$ cat src/rtl/tcam_entry_writer_pkg.sv
// ---------------------------------------------------------------------------
// tcam_wr_pkg
// Shared constants for the TCAM entry writer: geometry, command op codes,
// response status codes, FSM state encodings and key helpers.
// Optional feature macro used by the writer: TCAM_READBACK_EN.
// ---------------------------------------------------------------------------
package tcam_wr_pkg;

  localparam int KEY_W  = 4;
  localparam int DEPTH  = 16;
  localparam int ADDR_W = 4;

  localparam logic [ADDR_W-1:0] LAST_ADDR = ADDR_W'(DEPTH - 1);

  // command op codes
  localparam logic [1:0] OP_READ       = 2'b00;
  localparam logic [1:0] OP_WRITE      = 2'b01;
  localparam logic [1:0] OP_INVALIDATE = 2'b10;
  localparam logic [1:0] OP_CLEAR_ALL  = 2'b11;

  // response status codes
  localparam logic [1:0] ST_OK       = 2'b00;
  localparam logic [1:0] ST_KEY_NORM = 2'b01;
  localparam logic [1:0] ST_UNSUP    = 2'b11;

  // FSM state encodings
  typedef logic [1:0] state_t;
  localparam state_t S_IDLE  = 2'd0;
  localparam state_t S_WRITE = 2'd1;
  localparam state_t S_SWEEP = 2'd2;
  localparam state_t S_RESP  = 2'd3;

  // Stored key: don't-care bits are forced to zero.
  function automatic logic [KEY_W-1:0] norm_key(input logic [KEY_W-1:0] key,
                                                input logic [KEY_W-1:0] mask);
    return key & mask;
  endfunction

  // True when the key carries ones in bit positions the mask ignores.
  function automatic logic key_needs_norm(input logic [KEY_W-1:0] key,
                                          input logic [KEY_W-1:0] mask);
    return (key & ~mask) != {KEY_W{1'b0}};
  endfunction

endpackage

$ cat src/rtl/tcam_entry_writer_if.sv
// ---------------------------------------------------------------------------
// tcam_entry_writer_if
// Bundles the command, response, TCAM write port, lookup stall and valid
// bitmap signals of the TCAM entry writer.
//   master : control-plane side (drives commands, lookup_busy, rsp_rdy)
//   slave  : the writer (drives cmd_rdy, wr_*, rsp_*, entry_valid)
// ---------------------------------------------------------------------------
interface tcam_entry_writer_if;
  import tcam_wr_pkg::*;

  logic              cmd_vld;
  logic              cmd_rdy;
  logic [1:0]        cmd_op;
  logic [ADDR_W-1:0] cmd_addr;
  logic [KEY_W-1:0]  cmd_key;
  logic [KEY_W-1:0]  cmd_mask;
  logic              lookup_busy;
  logic              wr_en;
  logic [ADDR_W-1:0] wr_addr;
  logic [KEY_W-1:0]  wr_key;
  logic [KEY_W-1:0]  wr_mask;
  logic              wr_valid;
  logic              rsp_vld;
  logic              rsp_rdy;
  logic [1:0]        rsp_status;
  logic [KEY_W-1:0]  rsp_key;
  logic [KEY_W-1:0]  rsp_mask;
  logic [DEPTH-1:0]  entry_valid;

  modport master (
    output cmd_vld, cmd_op, cmd_addr, cmd_key, cmd_mask, lookup_busy, rsp_rdy,
    input  cmd_rdy, wr_en, wr_addr, wr_key, wr_mask, wr_valid,
           rsp_vld, rsp_status, rsp_key, rsp_mask, entry_valid
  );

  modport slave (
    input  cmd_vld, cmd_op, cmd_addr, cmd_key, cmd_mask, lookup_busy, rsp_rdy,
    output cmd_rdy, wr_en, wr_addr, wr_key, wr_mask, wr_valid,
           rsp_vld, rsp_status, rsp_key, rsp_mask, entry_valid
  );

endinterface

$ cat src/rtl/tcam_entry_writer_shadow_regs.sv
// ---------------------------------------------------------------------------
// tcam_shadow_regs
// Shadow copy of every TCAM entry's {key, mask} so software can read entries
// back. One synchronous write port, asynchronous read. Only built when the
// TCAM_READBACK_EN macro is defined.
// Ports: clk, reset (async, active-high), we, waddr, wdata, raddr, rdata.
// ---------------------------------------------------------------------------
`ifdef TCAM_READBACK_EN
module tcam_shadow_regs
  import tcam_wr_pkg::*;
(
  input  logic                 clk,
  input  logic                 reset,
  input  logic                 we,
  input  logic [ADDR_W-1:0]    waddr,
  input  logic [2*KEY_W-1:0]   wdata,
  input  logic [ADDR_W-1:0]    raddr,
  output logic [2*KEY_W-1:0]   rdata
);

  logic [2*KEY_W-1:0] mem_r [DEPTH];

  // Shadow storage, written alongside the TCAM write strobe.
  always_ff @(posedge clk or posedge reset) begin
    if (reset) begin
      for (int i = 0; i < DEPTH; i++) begin
        mem_r[i] <= {(2*KEY_W){1'b0}};
      end
    end else if (we) begin
      mem_r[waddr] <= wdata;
    end
  end

  assign rdata = mem_r[raddr];

endmodule
`endif

$ cat src/rtl/tcam_entry_writer.sv
// ---------------------------------------------------------------------------
// tcam_entry_writer
// Control-plane write side of the match TCAM. Accepts READ / WRITE /
// INVALIDATE / CLEAR_ALL commands, drives the TCAM entry write port one entry
// per cycle, stalls writes while a lookup is in flight and keeps a per-entry
// valid bitmap.
// Ports: clk, reset (async, active-high), bus (tcam_entry_writer_if.slave).
// Optional feature: TCAM_READBACK_EN adds a shadow key/mask store so READ
// returns entry contents; without it READ answers UNSUPPORTED.
// ---------------------------------------------------------------------------
module tcam_entry_writer
  import tcam_wr_pkg::*;
(
  input  logic              clk,
  input  logic              reset,
  tcam_entry_writer_if.slave bus
);

  state_t            state_r, state_s;
  logic [ADDR_W-1:0] addr_r;
  logic [KEY_W-1:0]  key_r, mask_r;
  logic              valid_r;
  logic [1:0]        status_r;
  logic [KEY_W-1:0]  rsp_key_r, rsp_mask_r;
  logic [DEPTH-1:0]  entry_valid_r;
  logic              accept_s;
  logic              wr_fire_s;
  logic [1:0]        rd_status_s;
  logic [KEY_W-1:0]  rd_key_s, rd_mask_s;

  assign accept_s  = bus.cmd_vld && bus.cmd_rdy;
  // The lookup stall gates the strobe combinationally so no write ever
  // overlaps a busy cycle; the sweep address simply holds meanwhile.
  assign wr_fire_s = ((state_r == S_WRITE) || (state_r == S_SWEEP)) && !bus.lookup_busy;

`ifdef TCAM_READBACK_EN
  logic [2*KEY_W-1:0] shadow_rd_s;

  tcam_shadow_regs u_shadow (
    .clk   (clk),
    .reset (reset),
    .we    (wr_fire_s),
    .waddr (addr_r),
    .wdata ({key_r, mask_r}),
    .raddr (bus.cmd_addr),
    .rdata (shadow_rd_s)
  );

  // READ answer from the shadow store; an invalid entry is flagged with 01.
  always_comb begin
    rd_key_s  = shadow_rd_s[2*KEY_W-1:KEY_W];
    rd_mask_s = shadow_rd_s[KEY_W-1:0];
    if (entry_valid_r[bus.cmd_addr]) begin
      rd_status_s = ST_OK;
    end else begin
      rd_status_s = ST_KEY_NORM;
    end
  end
`else
  assign rd_status_s = ST_UNSUP;
  assign rd_key_s    = {KEY_W{1'b0}};
  assign rd_mask_s   = {KEY_W{1'b0}};
`endif

  // Next-state logic.
  always_comb begin
    state_s = state_r;
    case (state_r)
      S_IDLE: begin
        if (accept_s) begin
          case (bus.cmd_op)
            OP_WRITE, OP_INVALIDATE: state_s = S_WRITE;
            OP_CLEAR_ALL:            state_s = S_SWEEP;
            OP_READ:                 state_s = S_RESP;
            default:                 state_s = S_IDLE;
          endcase
        end else begin
          state_s = S_IDLE;
        end
      end
      S_WRITE: begin
        if (wr_fire_s) state_s = S_RESP;
        else           state_s = S_WRITE;
      end
      S_SWEEP: begin
        if (wr_fire_s && (addr_r == LAST_ADDR)) state_s = S_RESP;
        else                                    state_s = S_SWEEP;
      end
      S_RESP: begin
        if (bus.rsp_rdy) state_s = S_IDLE;
        else             state_s = S_RESP;
      end
      default: state_s = S_IDLE;
    endcase
  end

  // State register.
  always_ff @(posedge clk or posedge reset) begin
    if (reset) state_r <= S_IDLE;
    else       state_r <= state_s;
  end

  // Command capture at accept, plus the sweep address counter.
  always_ff @(posedge clk or posedge reset) begin
    if (reset) begin
      addr_r     <= {ADDR_W{1'b0}};
      key_r      <= {KEY_W{1'b0}};
      mask_r     <= {KEY_W{1'b0}};
      valid_r    <= 1'b0;
      status_r   <= ST_OK;
      rsp_key_r  <= {KEY_W{1'b0}};
      rsp_mask_r <= {KEY_W{1'b0}};
    end else if (accept_s) begin
      rsp_key_r  <= {KEY_W{1'b0}};
      rsp_mask_r <= {KEY_W{1'b0}};
      case (bus.cmd_op)
        OP_WRITE: begin
          addr_r   <= bus.cmd_addr;
          key_r    <= norm_key(bus.cmd_key, bus.cmd_mask);
          mask_r   <= bus.cmd_mask;
          valid_r  <= 1'b1;
          status_r <= key_needs_norm(bus.cmd_key, bus.cmd_mask) ? ST_KEY_NORM : ST_OK;
        end
        OP_INVALIDATE: begin
          addr_r   <= bus.cmd_addr;
          key_r    <= {KEY_W{1'b0}};
          mask_r   <= {KEY_W{1'b0}};
          valid_r  <= 1'b0;
          status_r <= ST_OK;
        end
        OP_CLEAR_ALL: begin
          addr_r   <= {ADDR_W{1'b0}};
          key_r    <= {KEY_W{1'b0}};
          mask_r   <= {KEY_W{1'b0}};
          valid_r  <= 1'b0;
          status_r <= ST_OK;
        end
        default: begin
          status_r   <= rd_status_s;
          rsp_key_r  <= rd_key_s;
          rsp_mask_r <= rd_mask_s;
        end
      endcase
    end else if ((state_r == S_SWEEP) && wr_fire_s && (addr_r != LAST_ADDR)) begin
      addr_r <= addr_r + ADDR_W'(1);
    end
  end

  // Valid bitmap follows every write strobe.
  always_ff @(posedge clk or posedge reset) begin
    if (reset)          entry_valid_r <= {DEPTH{1'b0}};
    else if (wr_fire_s) entry_valid_r[addr_r] <= valid_r;
  end

  // cmd_rdy is held low while reset is asserted.
  assign bus.cmd_rdy     = (state_r == S_IDLE) && !reset;
  assign bus.wr_en       = wr_fire_s;
  assign bus.wr_addr     = addr_r;
  assign bus.wr_key      = key_r;
  assign bus.wr_mask     = mask_r;
  assign bus.wr_valid    = valid_r;
  assign bus.rsp_vld     = (state_r == S_RESP);
  assign bus.rsp_status  = status_r;
  assign bus.rsp_key     = rsp_key_r;
  assign bus.rsp_mask    = rsp_mask_r;
  assign bus.entry_valid = entry_valid_r;

endmodule

$ cat src/flat_wrapper.sv
// flat-port wrapper written by rule: the top's interface ports become plain ports
module tcam_entry_writer_flat import tcam_wr_pkg::*;
  (clk, reset, bus_cmd_vld, bus_cmd_op, bus_cmd_addr, bus_cmd_key, bus_cmd_mask, bus_lookup_busy, bus_rsp_rdy, bus_cmd_rdy, bus_wr_en, bus_wr_addr, bus_wr_key, bus_wr_mask, bus_wr_valid, bus_rsp_vld, bus_rsp_status, bus_rsp_key, bus_rsp_mask, bus_entry_valid);
  tcam_entry_writer_if bus_i ();
  input  logic clk;
  input  logic reset;
  input wire logic [$bits(bus_i.cmd_vld)-1:0] bus_cmd_vld;
  input wire logic [$bits(bus_i.cmd_op)-1:0] bus_cmd_op;
  input wire logic [$bits(bus_i.cmd_addr)-1:0] bus_cmd_addr;
  input wire logic [$bits(bus_i.cmd_key)-1:0] bus_cmd_key;
  input wire logic [$bits(bus_i.cmd_mask)-1:0] bus_cmd_mask;
  input wire logic [$bits(bus_i.lookup_busy)-1:0] bus_lookup_busy;
  input wire logic [$bits(bus_i.rsp_rdy)-1:0] bus_rsp_rdy;
  output wire logic [$bits(bus_i.cmd_rdy)-1:0] bus_cmd_rdy;
  output wire logic [$bits(bus_i.wr_en)-1:0] bus_wr_en;
  output wire logic [$bits(bus_i.wr_addr)-1:0] bus_wr_addr;
  output wire logic [$bits(bus_i.wr_key)-1:0] bus_wr_key;
  output wire logic [$bits(bus_i.wr_mask)-1:0] bus_wr_mask;
  output wire logic [$bits(bus_i.wr_valid)-1:0] bus_wr_valid;
  output wire logic [$bits(bus_i.rsp_vld)-1:0] bus_rsp_vld;
  output wire logic [$bits(bus_i.rsp_status)-1:0] bus_rsp_status;
  output wire logic [$bits(bus_i.rsp_key)-1:0] bus_rsp_key;
  output wire logic [$bits(bus_i.rsp_mask)-1:0] bus_rsp_mask;
  output wire logic [$bits(bus_i.entry_valid)-1:0] bus_entry_valid;
  assign bus_i.cmd_vld = bus_cmd_vld;
  assign bus_i.cmd_op = bus_cmd_op;
  assign bus_i.cmd_addr = bus_cmd_addr;
  assign bus_i.cmd_key = bus_cmd_key;
  assign bus_i.cmd_mask = bus_cmd_mask;
  assign bus_i.lookup_busy = bus_lookup_busy;
  assign bus_i.rsp_rdy = bus_rsp_rdy;
  assign bus_cmd_rdy = bus_i.cmd_rdy;
  assign bus_wr_en = bus_i.wr_en;
  assign bus_wr_addr = bus_i.wr_addr;
  assign bus_wr_key = bus_i.wr_key;
  assign bus_wr_mask = bus_i.wr_mask;
  assign bus_wr_valid = bus_i.wr_valid;
  assign bus_rsp_vld = bus_i.rsp_vld;
  assign bus_rsp_status = bus_i.rsp_status;
  assign bus_rsp_key = bus_i.rsp_key;
  assign bus_rsp_mask = bus_i.rsp_mask;
  assign bus_entry_valid = bus_i.entry_valid;
  tcam_entry_writer u_core (.clk(clk), .reset(reset), .bus(bus_i));
endmodule
$ cat config.mk
export PLATFORM = ihp-sg13g2
export DESIGN_NAME = tcam_entry_writer_flat
export DESIGN_NICKNAME = d
export VERILOG_FILES = /design/src/rtl/tcam_entry_writer_pkg.sv /design/src/rtl/tcam_entry_writer_if.sv /design/src/rtl/tcam_entry_writer_shadow_regs.sv /design/src/rtl/tcam_entry_writer.sv /design/src/flat_wrapper.sv
export SDC_FILE = /design/constraint.sdc
export NUM_CORES = 1
export LEC_CHECK = 0
export ABC_AREA = 1
export BUFFER_PORTS_ARGS = -buffer_cell sg13g2_buf_2
export CAP_MARGIN = 0
export CORE_ASPECT_RATIO = 2
export CORE_MARGIN = 20
export CORE_UTILIZATION = 39
export CTS_CLUSTER_SIZE = 7
export DETAILED_ROUTE_END_ITERATION = 8
export PLACE_DENSITY = 0.62
export SYNTH_ARGS = -nofsm -noshare
export SYNTH_HDL_FRONTEND = slang
export SYNTH_HIERARCHICAL = 1
export SYNTH_SLANG_ARGS = --single-unit
export TNS_END_PERCENT = 100
$ cat constraint.sdc
create_clock -name clk -period 3.1 [get_ports clk]
set_input_delay 0.465 -clock clk [delete_from_list [all_inputs] [get_ports clk]]
set_output_delay 0.465 -clock clk [all_outputs]
set_load 0.005 [all_outputs]
## Yosys cells after proc, flatten, opt, wreduce, memory -nomap -nowiden

Cells that the tools add are included.

- Register bits after elaboration: 33
- Bits of input ports: 19
- Logic and storage cells: 58

- Add/subtract/negate cells: 1
- Magnitude comparators: 2
- Equal/unequal tests: 9
- Multiplexer cells: 17
- Bitwise operators: 3
- Reductions and logical operators: 19

Operator list:

| operator | number |
|---|---|
| case mux 4 bit (2 select lines) | 3 |
| bitwise mux 16 bit | 1 |
| bitwise AND 4 bit | 2 |
| == test 2 bit (second input constant) | 4 |
| two-way mux 4 bit | 2 |
| case mux 2 bit (4 select lines) | 1 |
| logical AND 1 bit | 7 |
| two-way mux 2 bit | 3 |
| case mux 2 bit (3 select lines) | 1 |
| less-than comparator 4 x 5 -> 1 bit (second input constant) | 1 |
| adder 4 x 1 -> 4 bit (second input constant) | 1 |
| demux 1 bit (select 4 bit) | 1 |
| == test 2 x 1 -> 1 bit (second input constant) | 2 |
| == test 4 bit (second input constant) | 1 |
| greater-or-equal comparator 4 x 1 -> 1 bit (second input constant) | 1 |
| zero test 2 bit | 2 |
| inequality test 4 bit (second input constant) | 1 |
| inverter 4 bit | 1 |
| case mux 2 bit (2 select lines) | 1 |
| AND reduction 2 bit | 2 |
| nonzero test 2 bit | 2 |
| nonzero test 4 bit | 1 |
| OR reduction 2 bit | 2 |
| two-way mux 1 bit | 3 |
| 4 further kinds | 5 |

## Logic depth before layout (Yosys ltp)

Gate-level depths: netlist (run 1).

- Word-level depth: 7
- Depth in mapped cells: 8
- Depth with buffers taken out: 7

## Worst setup path before layout (run 1)

No wires, ideal clock.

- Path kind: input -> register
- Start point: input port reset
- End point: register u_core.key_r[0] (netlist: u_core/bus.wr_key[0])
- Library setup time: 128 ps
- Arrival: 1576 ps
- Data required time: 2972 ps
- Slack: 1395 ps
- Stages on the path: 7
- Buffers on the path: 2
- Path through: inv_1 -> nand3_1 -> buf_4 -> nor2_2 -> inv_4 -> buf_8 -> o21ai_1

- Word-level cells in the longest chain between the ends: 4

RTL lines:

| element | RTL line | text |
|---|---|---|
| start, declared | flat_wrapper.sv:6 | `input logic reset;` |
| zero test 1 bit (no source line) | - |  |
| logical AND 1 bit | tcam_entry_writer.sv:156 | `assign bus.cmd_rdy = (state_r == S_IDLE) && !reset;` |
| logical AND 1 bit | tcam_entry_writer.sv:31 | `assign accept_s = bus.cmd_vld && bus.cmd_rdy;` |
| AND reduction 2 bit (no source line) | - |  |
| end signal, assigned | tcam_entry_writer.sv:107 | `key_r <= {KEY_W{1'b0}};` |
| end signal, assigned | tcam_entry_writer.sv:119 | `key_r <= norm_key(bus.cmd_key, bus.cmd_mask);` |
| end signal, assigned | tcam_entry_writer.sv:133 | `key_r <= {KEY_W{1'b0}};` |
| end, declared | tcam_entry_writer.sv:21 | `logic [KEY_W-1:0] key_r, mask_r;` |

Every way passes these cells.
A chain may end at the register's enable or synchronous reset.

## Final worst setup path (run 1)

- Start point: input port bus_lookup_busy
- End point: output port bus_wr_en

- Word-level cells in the longest chain between the ends: 2

RTL lines:

| element | RTL line | text |
|---|---|---|
| start, declared | flat_wrapper.sv:12 | `input wire logic [$bits(bus_i.lookup_busy)-1:0] bus_lookup_busy;` |
| zero test 1 bit | tcam_entry_writer.sv:34 | `assign wr_fire_s = ((state_r == S_WRITE) \|\| (state_r == S_SWEEP)) && !bus.lookup_busy;` |
| logical AND 1 bit | tcam_entry_writer.sv:34 |  |
| end, declared | flat_wrapper.sv:15 | `output wire logic [$bits(bus_i.wr_en)-1:0] bus_wr_en;` |

Every way passes these cells.

==> flow_metrics.env, run 1 <==
export IMPL_status="finished, final reports clean"
export IMPL_drive_gt1_frac=0.230
export IMPL_cpPeakStageDelay_ps=110
export IMPL_power_density_mw_per_mm2=394
export IMPL_drc=0
export IMPL_multi_input_area_sq_mm=0.00130
export IMPL_firstDrtPassIters=4
export IMPL_dieArea_sq_mm=0.0175
export IMPL_regArea_sq_mm=0.00162
export IMPL_drv_slew=0
export IMPL_die_y_um=168
export IMPL_clkSlewWorstSetupHoldPaths_ps=40
export IMPL_num_rows=33
export IMPL_setup_viol=0
export IMPL_routed_wirelength_um=6820
export IMPL_slew_limit_headroom=0.855
export IMPL_grt_pass1_wl_um=10600
export IMPL_cts_num_sinks=33
export IMPL_finalHoldViolations=0
export IMPL_cts_hold_buf=0
export IMPL_grt_pass1_vias=1595
export IMPL_areaGrowthSynthToFinish_pct=20.6
export IMPL_synth_seq_cells=33
export IMPL_grt_setup_unrepaired="false"
export IMPL_seq_area_frac_synth=0.507
export IMPL_max_vdd_ir_drop_mv=2.83
export IMPL_grt_overflow=0
export IMPL_clock_skew_ps=4.45
export IMPL_cp_top_family="simple AND/OR/NAND/NOR gates"
export IMPL_cts_resized=0
export IMPL_io_buffers=52
export IMPL_cts_made_buffers=9
export IMPL_fin_crit_sh=0.438
export IMPL_core_area_sq_mm=0.00790
export IMPL_end_kind="output pin"
export IMPL_root_buffer="buf_4"
export IMPL_crit_chain="buf_2 -> inv_1 -> nand2_1 -> nor2_1 -> buf_2"
export IMPL_ys_flop_type="dfrbpq_1"
export IMPL_num_nets_final=310
export IMPL_critPathLaunchType="primary input"
export IMPL_grt_max_degree=9
export IMPL_yosysMostFrequentCell="nand2_1"
export IMPL_drt_iter0_markers=58
export IMPL_finalSetupTns_ps=0
export IMPL_fin_crit_ps=1360
export IMPL_netlist_top_cells_count="nand2_1 (67), dfrbpq_1 (33), nand3_1 (30)"
export IMPL_tightest_slew_ps=364
export IMPL_insertion_delay_ps=230
export IMPL_ys_types=24
export IMPL_grt_use_total=0.0578
export IMPL_crit_buf_inv=3
export IMPL_ant_nets=0
export IMPL_cts_tree="done"
export IMPL_stdcell_area_sq_mm=0.00385
export IMPL_synth_area_leaders="dfrbpq_1 (51%), nand2_1 (15%), nand3_1 (8.5%)"
export IMPL_critical_path_class="primary input to output pin"
export IMPL_viasPerCell=5.35
export IMPL_initial_core_util=0.404
export IMPL_worstPathArrival_ps=890
export IMPL_taps=0
export IMPL_hold_slack_ps=285
export IMPL_power_leakage_nw=262
export IMPL_num_vias=1583
export IMPL_clk_path_buf_depth=2
export IMPL_cts_setup_buffers=0
export IMPL_ys_warn_count=4
export IMPL_fmax_mhz=736
export IMPL_drv_fanout=0
export IMPL_fin_ws_ps=1740
export IMPL_synth_largest_area_cell="dfrbpq_1"
export IMPL_avgSynthCellArea_sq_um=14.5
export IMPL_postSynthCellCount=220
export IMPL_syn_cell_area_sq_mm=0.00319
export IMPL_gp_congestion=0.532
export IMPL_critPathSlowestCell="nand2_1"
export IMPL_holdCritPathClass="flop to flop"
export IMPL_dp_final_hpwl_um=5640
export IMPL_die_w_um=104
export IMPL_dp_slack_ps=1560
export IMPL_antenna_found_initial=0
export IMPL_ios=61
export IMPL_synth_top_area_share=0.507
export IMPL_fill_cells=518
export IMPL_route_metal3_wl_um=2630
export IMPL_placed_cell_area_sq_mm=0.00368
export IMPL_power_total_mw=1.52
export IMPL_wl_metal2_um=4100
export IMPL_cp_max_fo=3
export IMPL_cpMostUsedCell="buf_2"
export IMPL_wl_metal4_um=91
export IMPL_htreeDepth=3
export IMPL_antenna_cells=0
export IMPL_wl_per_cell_um=23.0
export IMPL_required_ps=2630
export IMPL_maxCapViolCount=0
## per-layer routing
metal | vias up | track usage | part of all wire
Metal1 | 891 | - | -
Metal3 | 20 | 0.0781 | 0.39
Metal2 | 672 | 0.164 | 0.60
Metal5 | - | 0 | 0
Metal4 | 0 | 0 | 0.013
## state kept, by name, summed over array words and instances (netlist names)
signal / cells
u_core/bus.entry_valid: 16
u_core/bus.rsp_status: 2
u_core/bus.wr_key: 4
u_core/bus.wr_mask: 4
u_core/bus.wr_addr: 4
u_core/state_r: 2
u_core/bus.wr_valid: 1
## cell type report
class,count,share of cell area
sequential,33,0.420
multi-input combinational,151,0.339
timing repair buffer,68,0.153
clock buffer,9,0.0339
inverter,20,0.0297
tie,8,0.0151
clock inverter,7,0.00990
## worst paths after layout
path / slack [ps] / cells past startpoint / endpoint / from
max in group asynchronous: 1850 / 5 / u_core/bus.entry_valid[14]$_DFFE_PP0P_ / reset
max reg2reg: 1780 / 8 / u_core/bus.wr_addr[2]$_DFFE_PP0P_ / u_core/state_r[1]$_DFF_PP0_
min reg2reg: 280 / 2 / u_core/bus.entry_valid[14]$_DFFE_PP0P_ / u_core/bus.entry_valid[14]$_DFFE_PP0P_
max: 1740 / 5 / bus_wr_en / bus_lookup_busy
min: 280 / 2 / u_core/bus.entry_valid[14]$_DFFE_PP0P_ / u_core/bus.entry_valid[14]$_DFFE_PP0P_
min in group asynchronous: 720 / 3 / u_core/bus.wr_mask[0]$_DFFE_PP0P_ / reset
## power breakdown
| group | total (mW) | switching [mW] | internal [mW] |
|---|---|---|---|
| registers | 0.867 | 0.0753 | 0.792 |
| clock network | 0.218 | 0.105 | 0.113 |
| logic | 0.431 | 0.249 | 0.182 |
| total | 1.52 | 0.430 | 1.09 |
## cell families (layout without fill, tap and decap cells)
| group | count (synthesis) | in the layout | synth area share |
|---|---|---|---|
| other | 1 | 8 | 0.00227 |
| buffers and inverters | 35 | 104 | 0.0830 |
| xor gates and xnor gates | 1 | 1 | 0.00455 |
| AOI/OAI and AO/OA | 18 | 18 | 0.0523 |
| and+or+nand+nor | 132 | 132 | 0.351 |
| DFF | 33 | 33 | 0.507 |
## through the flow
stage,std cells,util
4_1_cts,296,0.487
3_5_place_dp,280,0.466
5_1_grt,296,0.487
6_report,296,0.487
2_1_floorplan,227,-
3_3_place_gp,280,0.466
## worst reg2reg max path, delay by kind of cell, from the launching register on
| family | cells | stage delay [ps] |
|---|---|---|
| buf+inv | 2 | 190 |
| simple gates | 6 | 810 |
| flops | 1 | 210 |
## cells in the final DEF (no fill, tap or decap), types with 2 or more instances in the layout
cell / n
nand3b_1: 2
nor2_1: 7
nor2_2: 2
buf_2: 52
a21oi_1: 3
nor2b_1: 2
inv_1: 26
nand2b_1: 2
nor3_2: 2
buf_4: 9
buf_1: 16
nand4_1: 15
o21ai_1: 14
tielo: 8
dfrbpq_1: 33
nand3_1: 30
nand2_1: 67
No activity file was read; power rests on OpenSTA's default activity.
==> run 2: changes to the inputs <==
Settings changed: ABC_AREA 1 to 0.
Clock period 3.1 ns to 1.3 ns, I/O delays scaled along.
==> run 2 against run 1 <==
Effect of this change: critical path depth unchanged; clock power increased by 140%; wire length increased by 0.87%; largest cell class unchanged; critical endpoint unchanged; clock skew increased by 1.8 ps; sequential share of layout area about the same; global-route usage about the same; via count decreased by 9.8%; power increased to 2.6 times the previous value; count of clock-buffer cells in the layout unchanged; core utilization increased by 1.5 points; sequential cell count unchanged.
==> flow_metrics.env, run 2 <==
export IMPL_rr_worst_depth=6
export IMPL_ant_nets=0
export IMPL_num_nets_final=270
export IMPL_final_common_cell="buf_2"
export IMPL_critPathLaunchType="flop"
export IMPL_worstPathArrival_ps=1010
export IMPL_drv_slew=0
export IMPL_cp_max_fo=8
export IMPL_cpPeakStageDelay_ps=250
export IMPL_netlist_top_cells_count="dfrbpq_1 (33), mux2_1 (18), nand2_1 (17), o21ai_1 (17), inv_1 (16)"
export IMPL_postSynthCellCount=181
export IMPL_drv_fanout=0
export IMPL_rr_startpoint="u_core/state_r[0]$_DFF_PP0_"
export IMPL_synth_largest_area_cell="dfrbpq_1"
export IMPL_placed_cell_area_sq_mm=0.00368
export IMPL_wl_per_cell_um=26.9
export IMPL_taps=0
export IMPL_cts_tree="done"
export IMPL_die_y_um=167
export IMPL_multi_input_area_sq_mm=0.00130
export IMPL_ios=61
export IMPL_largest_reg_flops=16
export IMPL_io_buffers=52
export IMPL_slew_limit_headroom=0.897
export IMPL_grt_overflow=0
export IMPL_firstDrtPassIters=4
export IMPL_root_buffer="buf_4"
export IMPL_crit_path_start="u_core/state_r[0]$_DFF_PP0_"
export IMPL_critical_path_class="flop to output pin"
export IMPL_ys_warn_count=4
export IMPL_core_area_sq_mm=0.00766
export IMPL_fin_crit_ps=1210
export IMPL_required_ps=1110
export IMPL_clock_skew_ps=6.21
export IMPL_routed_wirelength_um=6880
export IMPL_synth_area_leaders="dfrbpq_1 (51%), mux2_1 (10%), o21ai_1 (4.9%)"
export IMPL_maxCapViolCount=0
export IMPL_clkSlewWorstSetupHoldPaths_ps=40
export IMPL_num_rows=32
export IMPL_antenna_found_initial=0
export IMPL_critPathSlowestCell="dfrbpq_1"
export IMPL_dieArea_sq_mm=0.0174
export IMPL_finalHoldViolations=0
export IMPL_status="finished, final reports clean"
export IMPL_die_w_um=104
export IMPL_initial_core_util=0.413
export IMPL_fill_cells=467
export IMPL_power_leakage_nw=254
export IMPL_layout_common_cells="buf_2 (55), dfrbpq_1 (32), inv_1 (23)"
export IMPL_dp_slack_ps=148
export IMPL_clk_path_buf_depth=2
export IMPL_synth_seq_cells=33
export IMPL_yosysMostFrequentCell="dfrbpq_1"
export IMPL_r2r_slack_ps=130
export IMPL_cpMostUsedCell="buf_2"
export IMPL_insertion_delay_ps=230
export IMPL_fin_ws_ps=92.9
export IMPL_antenna_cells=0
export IMPL_ys_flop_type="dfrbpq_1"
export IMPL_fmax_mhz=828
export IMPL_end_kind="output pin"
export IMPL_htreeDepth=3
export IMPL_grt_max_degree=9
export IMPL_areaGrowthSynthToFinish_pct=21.6
export IMPL_cts_setup_buffers=0
export IMPL_avgSynthCellArea_sq_um=17.5
export IMPL_tightest_slew_ps=258
export IMPL_r2r_end="u_core/bus.wr_mask[3]$_DFFE_PP0P_"
export IMPL_drc=0
export IMPL_drive_gt1_frac=0.297
export IMPL_cts_made_buffers=9
export IMPL_finalSetupTns_ps=0
export IMPL_crit_chain="xor2_1 -> nand2_2 -> buf_2 -> inv_1 -> buf_2"
export IMPL_num_vias=1428
export IMPL_grt_pass1_wl_um=10200
export IMPL_fin_crit_sh=0.929
export IMPL_setup_viol=0
export IMPL_wl_metal2_um=4090
export IMPL_dp_final_hpwl_um=5630
export IMPL_stdcell_area_sq_mm=0.00385
export IMPL_synth_top_area_share=0.511
export IMPL_syn_cell_area_sq_mm=0.00316
export IMPL_grt_use_total=0.0582
export IMPL_critPathCapture="bus_wr_en"
export IMPL_cts_num_sinks=33
export IMPL_wl_metal4_um=162
export IMPL_regArea_sq_mm=0.00162
export IMPL_grt_setup_unrepaired="false"
export IMPL_route_metal3_wl_um=2630
export IMPL_power_density_mw_per_mm2=1010
export IMPL_holdCritPathClass="primary input to flop"
export IMPL_seq_area_frac_synth=0.511
export IMPL_grt_pass1_vias=1420
export IMPL_max_vdd_ir_drop_mv=5.58
export IMPL_gp_congestion=0.551
export IMPL_viasPerCell=5.58
export IMPL_drt_iter0_markers=110
export IMPL_ys_types=31
==> run 2: changes by cell type in the layout (fill, tap and decap cells not counted), sizes merged, moves of 5 or more <==
| cell | previous run | this run |
|---|---|---|
| nor4 | 0 | 6 |
| nand2 | 68 | 18 |
| nand4 | 15 | 5 |
| mux2 | 0 | 18 |
| a22oi | 0 | 6 |
| nor3 | 3 | 8 |
| nand3 | 30 | 2 |
==> run 2: kinds of logic (layout without fill, tap and decap cells) <==
group                  Yosys count  count (layout)  share of synthesized area
other                            1               8                    0.00229
flip-flops                      33              33                      0.511
buffers and inverters           32             100                     0.0751
AO/OA/AOI/OAI                   30              30                     0.0945
AND/OR/NAND/NOR                 65              65                      0.205
XOR/XNOR                         2               2                    0.00917
multiplexers                    18              18                      0.103
==> run 2: how the worst min path moves through the flow <==
stage | startpoint | end | cells past startpoint
floorplan | u_core/bus.rsp_status[0]$_DFFE_PP0P_ | u_core/bus.rsp_status[0]$_DFFE_PP0P_ | 2
finish | bus_cmd_mask[1] | u_core/bus.wr_mask[1]$_DFFE_PP0P_ | 3
global route | bus_cmd_mask[1] | u_core/bus.wr_mask[1]$_DFFE_PP0P_ | 3
detailed placement | u_core/bus.wr_key[1]$_DFFE_PP0P_ | u_core/bus.wr_key[1]$_DFFE_PP0P_ | 2
global placement | u_core/bus.wr_key[0]$_DFFE_PP0P_ | u_core/bus.wr_key[0]$_DFFE_PP0P_ | 2
CTS | bus_cmd_key[2] | u_core/bus.wr_key[2]$_DFFE_PP0P_ | 3
==> run 2: worst max-delay path: cells and delay by family, from the launching register on <==
kind | cells | cell delay [ps]
xor+xnor | 1 | 190
buf+inv | 3 | 260
flops | 1 | 250
simple gates | 1 | 80
==> run 2: final cells by class <==
| class | count | area share |
|---|---|---|
| Sequential cell | 33 | 0.421 |
| Clock buffer | 9 | 0.0339 |
| Multi-Input combinational cell | 115 | 0.339 |
| Tie cell | 8 | 0.0151 |
| Clock inverter | 7 | 0.00990 |
| Inverter | 17 | 0.0255 |
| Timing Repair Buffer | 67 | 0.157 |
==> run 2: what timing repair did <==
action,CTS,global route
hold buffers,0,0
gates resized for setup,0,2
hold endpoints to repair,0,0
endpoints found under the setup margin,0,1
==> run 2: metrics by stage <==
stage	total power [mW]	hold slack (ps)	instances	util
floorplan	2.84	270	188	-
global placement	3.37	275	240	0.480
detailed placement	3.39	277	240	0.480
CTS	3.91	139	256	0.502
global route	4.11	137	256	0.502
finish	3.87	149	256	0.502
==> run 2: per-layer routing <==
metal / global-route usage / part of all wire / up-vias
Metal4: 0 / 0.024 / 0
Metal2: 0.170 / 0.59 / 626
Metal3: 0.0755 / 0.38 / 22
Metal1: - / - / 780
Metal5: 0 / 0 / -
==> run 2: report_power, final <==
group | switching, mW | internal [mW]
registers | 0.206 | 1.98
clock network | 0.251 | 0.269
logic | 0.589 | 0.578
total | 1.05 | 2.83
==> run 3: changes to the inputs <==
Settings changed: CTS_CLUSTER_DIAMETER from default to 60.
Clock period 1.3 ns to 1.2 ns, I/O delays scaled along.
==> run 3 against run 2 <==
Effect of this change: power grew 9.6%; sequential power grew 6%; clock power grew 8.6%; clock skew shrank 2.2 ps; final area grew 2.2%; first-iteration DRC count shrank 6.4%; core utilization grew 1.1 points; sequential cell count is the same; setup slack lost 25 ps; sequential share of layout area shrank 0.94 points; global-route usage grew 0.15 points; critical path type is now flop to flop; largest cell class unchanged.
==> flow_metrics.env, run 3 (synthesis gave the netlist of run 2 again) <==
export IMPL_status="finished, final reports clean"
export IMPL_holdCritPathClass="primary input to flop"
export IMPL_critical_path_class="flop to flop"
export IMPL_grt_use_total=0.0597
export IMPL_fin_crit_sh=0.944
export IMPL_critPathSlowestCell="or3_1"
export IMPL_clk_path_buf_depth=2
export IMPL_crit_buf_inv=2
export IMPL_ant_nets=0
export IMPL_rr_startpoint="u_core/state_r[1]$_DFF_PP0_"
export IMPL_cpPeakStageDelay_ps=220
export IMPL_r2r_end="u_core/bus.wr_key[1]$_DFFE_PP0P_"
export IMPL_power_leakage_nw=249
export IMPL_cts_tree="done"
export IMPL_die_y_um=167
export IMPL_max_vdd_ir_drop_mv=7.76
export IMPL_fmax_mhz=883
export IMPL_drc=0
export IMPL_antenna_cells=0
export IMPL_num_vias=1459
export IMPL_gp_congestion=0.554
export IMPL_rr_worst_depth=6
export IMPL_min_delay_path_depth=3
export IMPL_cts_hold_buf=0
export IMPL_finalHoldViolations=0
export IMPL_grt_max_degree=9
export IMPL_critPathLaunchType="flop"
export IMPL_drv_slew=0
export IMPL_final_common_cell="buf_2"
export IMPL_num_rows=32
export IMPL_antenna_found_initial=0
export IMPL_routed_wirelength_um=7010
export IMPL_fill_cells=464
export IMPL_viasPerCell=5.42
export IMPL_core_area_sq_mm=0.00766
export IMPL_worstPathArrival_ps=1230
export IMPL_power_density_mw_per_mm2=1080
export IMPL_clock_skew_ps=4.02
export IMPL_die_w_um=104
export IMPL_largest_reg_flops=16
export IMPL_maxCapViolCount=0
export IMPL_cts_made_buffers=9
export IMPL_drv_fanout=0
export IMPL_tightest_slew_ps=227
export IMPL_wl_per_cell_um=26.0
export IMPL_areaGrowthSynthToFinish_pct=24.3
export IMPL_htreeDepth=3
export IMPL_firstDrtPassIters=4
export IMPL_io_buffers=52
export IMPL_instances_no_fill=269
export IMPL_grt_pass1_vias=1466
export IMPL_taps=0
export IMPL_cts_num_sinks=33
export IMPL_setup_viol=0
export IMPL_hp_start="bus_cmd_key[2]"
export IMPL_initial_core_util=0.413
export IMPL_whs_endpoint="u_core/bus.wr_key[2]$_DFFE_PP0P_"
export IMPL_finalCoreUtilization=0.513
export IMPL_dpl_cell_count=250
export IMPL_grt_overflow=0
export IMPL_dp_final_hpwl_um=5790
export IMPL_cp_top_family="simple AND/OR/NAND/NOR gates"
export IMPL_num_nets_final=283
export IMPL_ios=61
export IMPL_finalSetupTns_ps=0
export IMPL_layout_common_cells="buf_2 (57), dfrbpq_1 (33), inv_1 (23), buf_1 (23), mux2_1 (18)"
export IMPL_insertion_delay_ps=230
export IMPL_drive_gt1_frac=0.286
export IMPL_dieArea_sq_mm=0.0174
export IMPL_root_buffer="buf_4"
export IMPL_grt_pass1_wl_um=10600
export IMPL_r2r_slack_ps=70
export IMPL_slew_limit_headroom=0.909
export IMPL_grt_setup_unrepaired="false"
export IMPL_crit_chain="or3_1 -> buf_1 -> nor4_2 -> buf_2 -> nand2_1 -> o21ai_1"
export IMPL_required_ps=1300
export IMPL_end_kind="flop"
export IMPL_drt_iter0_markers=103
export IMPL_fin_crit_ps=1130
export IMPL_cp_max_fo=4
export IMPL_clkSlewWorstSetupHoldPaths_ps=40
## run 3: worst max-delay path by stage
| stage | from | slack [ps] | cells past startpoint | to |
|---|---|---|---|---|
| 5_1_grt | u_core/state_r[0]$_DFF_PP0_ | 3 | 6 | u_core/bus.entry_valid[0]$_DFFE_PP0P_ |
| 3_5_place_dp | reset | 50 | 6 | u_core/bus.wr_key[0]$_DFFE_PP0P_ |
| 3_3_place_gp | reset | 60 | 6 | u_core/bus.wr_key[0]$_DFFE_PP0P_ |
| 4_1_cts | u_core/state_r[0]$_DFF_PP0_ | 60 | 5 | u_core/bus.wr_key[0]$_DFFE_PP0P_ |
| 2_1_floorplan | u_core/state_r[0]$_DFF_PP0_ | 200 | 4 | u_core/bus.entry_valid[0]$_DFFE_PP0P_ |
| 6_report | u_core/state_r[1]$_DFF_PP0_ | 70 | 6 | u_core/bus.wr_key[1]$_DFFE_PP0P_ |
## run 3: tightest hold or removal path: stages
cell and delay [ps]:
buf_2 60, inv_1 30, o21ai_1 50
## run 3: final cells by class
| cell class | count | area [sq um] | area share |
|---|---|---|---|
| flip-flops and latches | 33 | 1620 | 0.411 |
| multi-input cells | 115 | 1310 | 0.332 |
| repair buffers | 80 | 684 | 0.174 |
| clock buffers | 9 | 131 | 0.0332 |
| inverters | 17 | 98.0 | 0.0249 |
| tie cells | 8 | 58.1 | 0.0148 |
| clock inverters | 7 | 38.1 | 0.00969 |
## run 3: timing repair
item,in CTS,in global routing
resized for setup,0,1
endpoints found under the setup margin,0,5
setup buffers,0,3
## run 3: metrics by stage
| step | power [mW] | setup slack [ps] | hold WS (ps) | instance area (sq um) |
|---|---|---|---|---|
| 2_1_floorplan | 3.08 | 198 | 270 | 3220 |
| 3_3_place_gp | 3.70 | 63.5 | 274 | 3740 |
| 3_5_place_dp | 3.72 | 49.6 | 279 | 3740 |
| 4_1_cts | 4.29 | 56.9 | 120 | 3900 |
| 5_1_grt | 4.52 | 3.05 | 115 | 3930 |
| 6_report | 4.24 | 67.8 | 130 | 3930 |
## run 3: where the power goes
part / internal [mW] / switching [mW]
combinational: 0.665 / 0.691
sequential: 2.14 / 0.182
clock: 0.292 / 0.275
total: 3.10 / 1.15
## run 3: metal layers
layer | vias to the layer above | routed length (um) | global-route usage
Metal1 | 804 | - | -
Metal2 | 622 | 4130 | 0.175
Metal3 | 33 | 2590 | 0.0745
Metal4 | 0 | 290 | 0.00278
Metal5 | - | 0 | 0
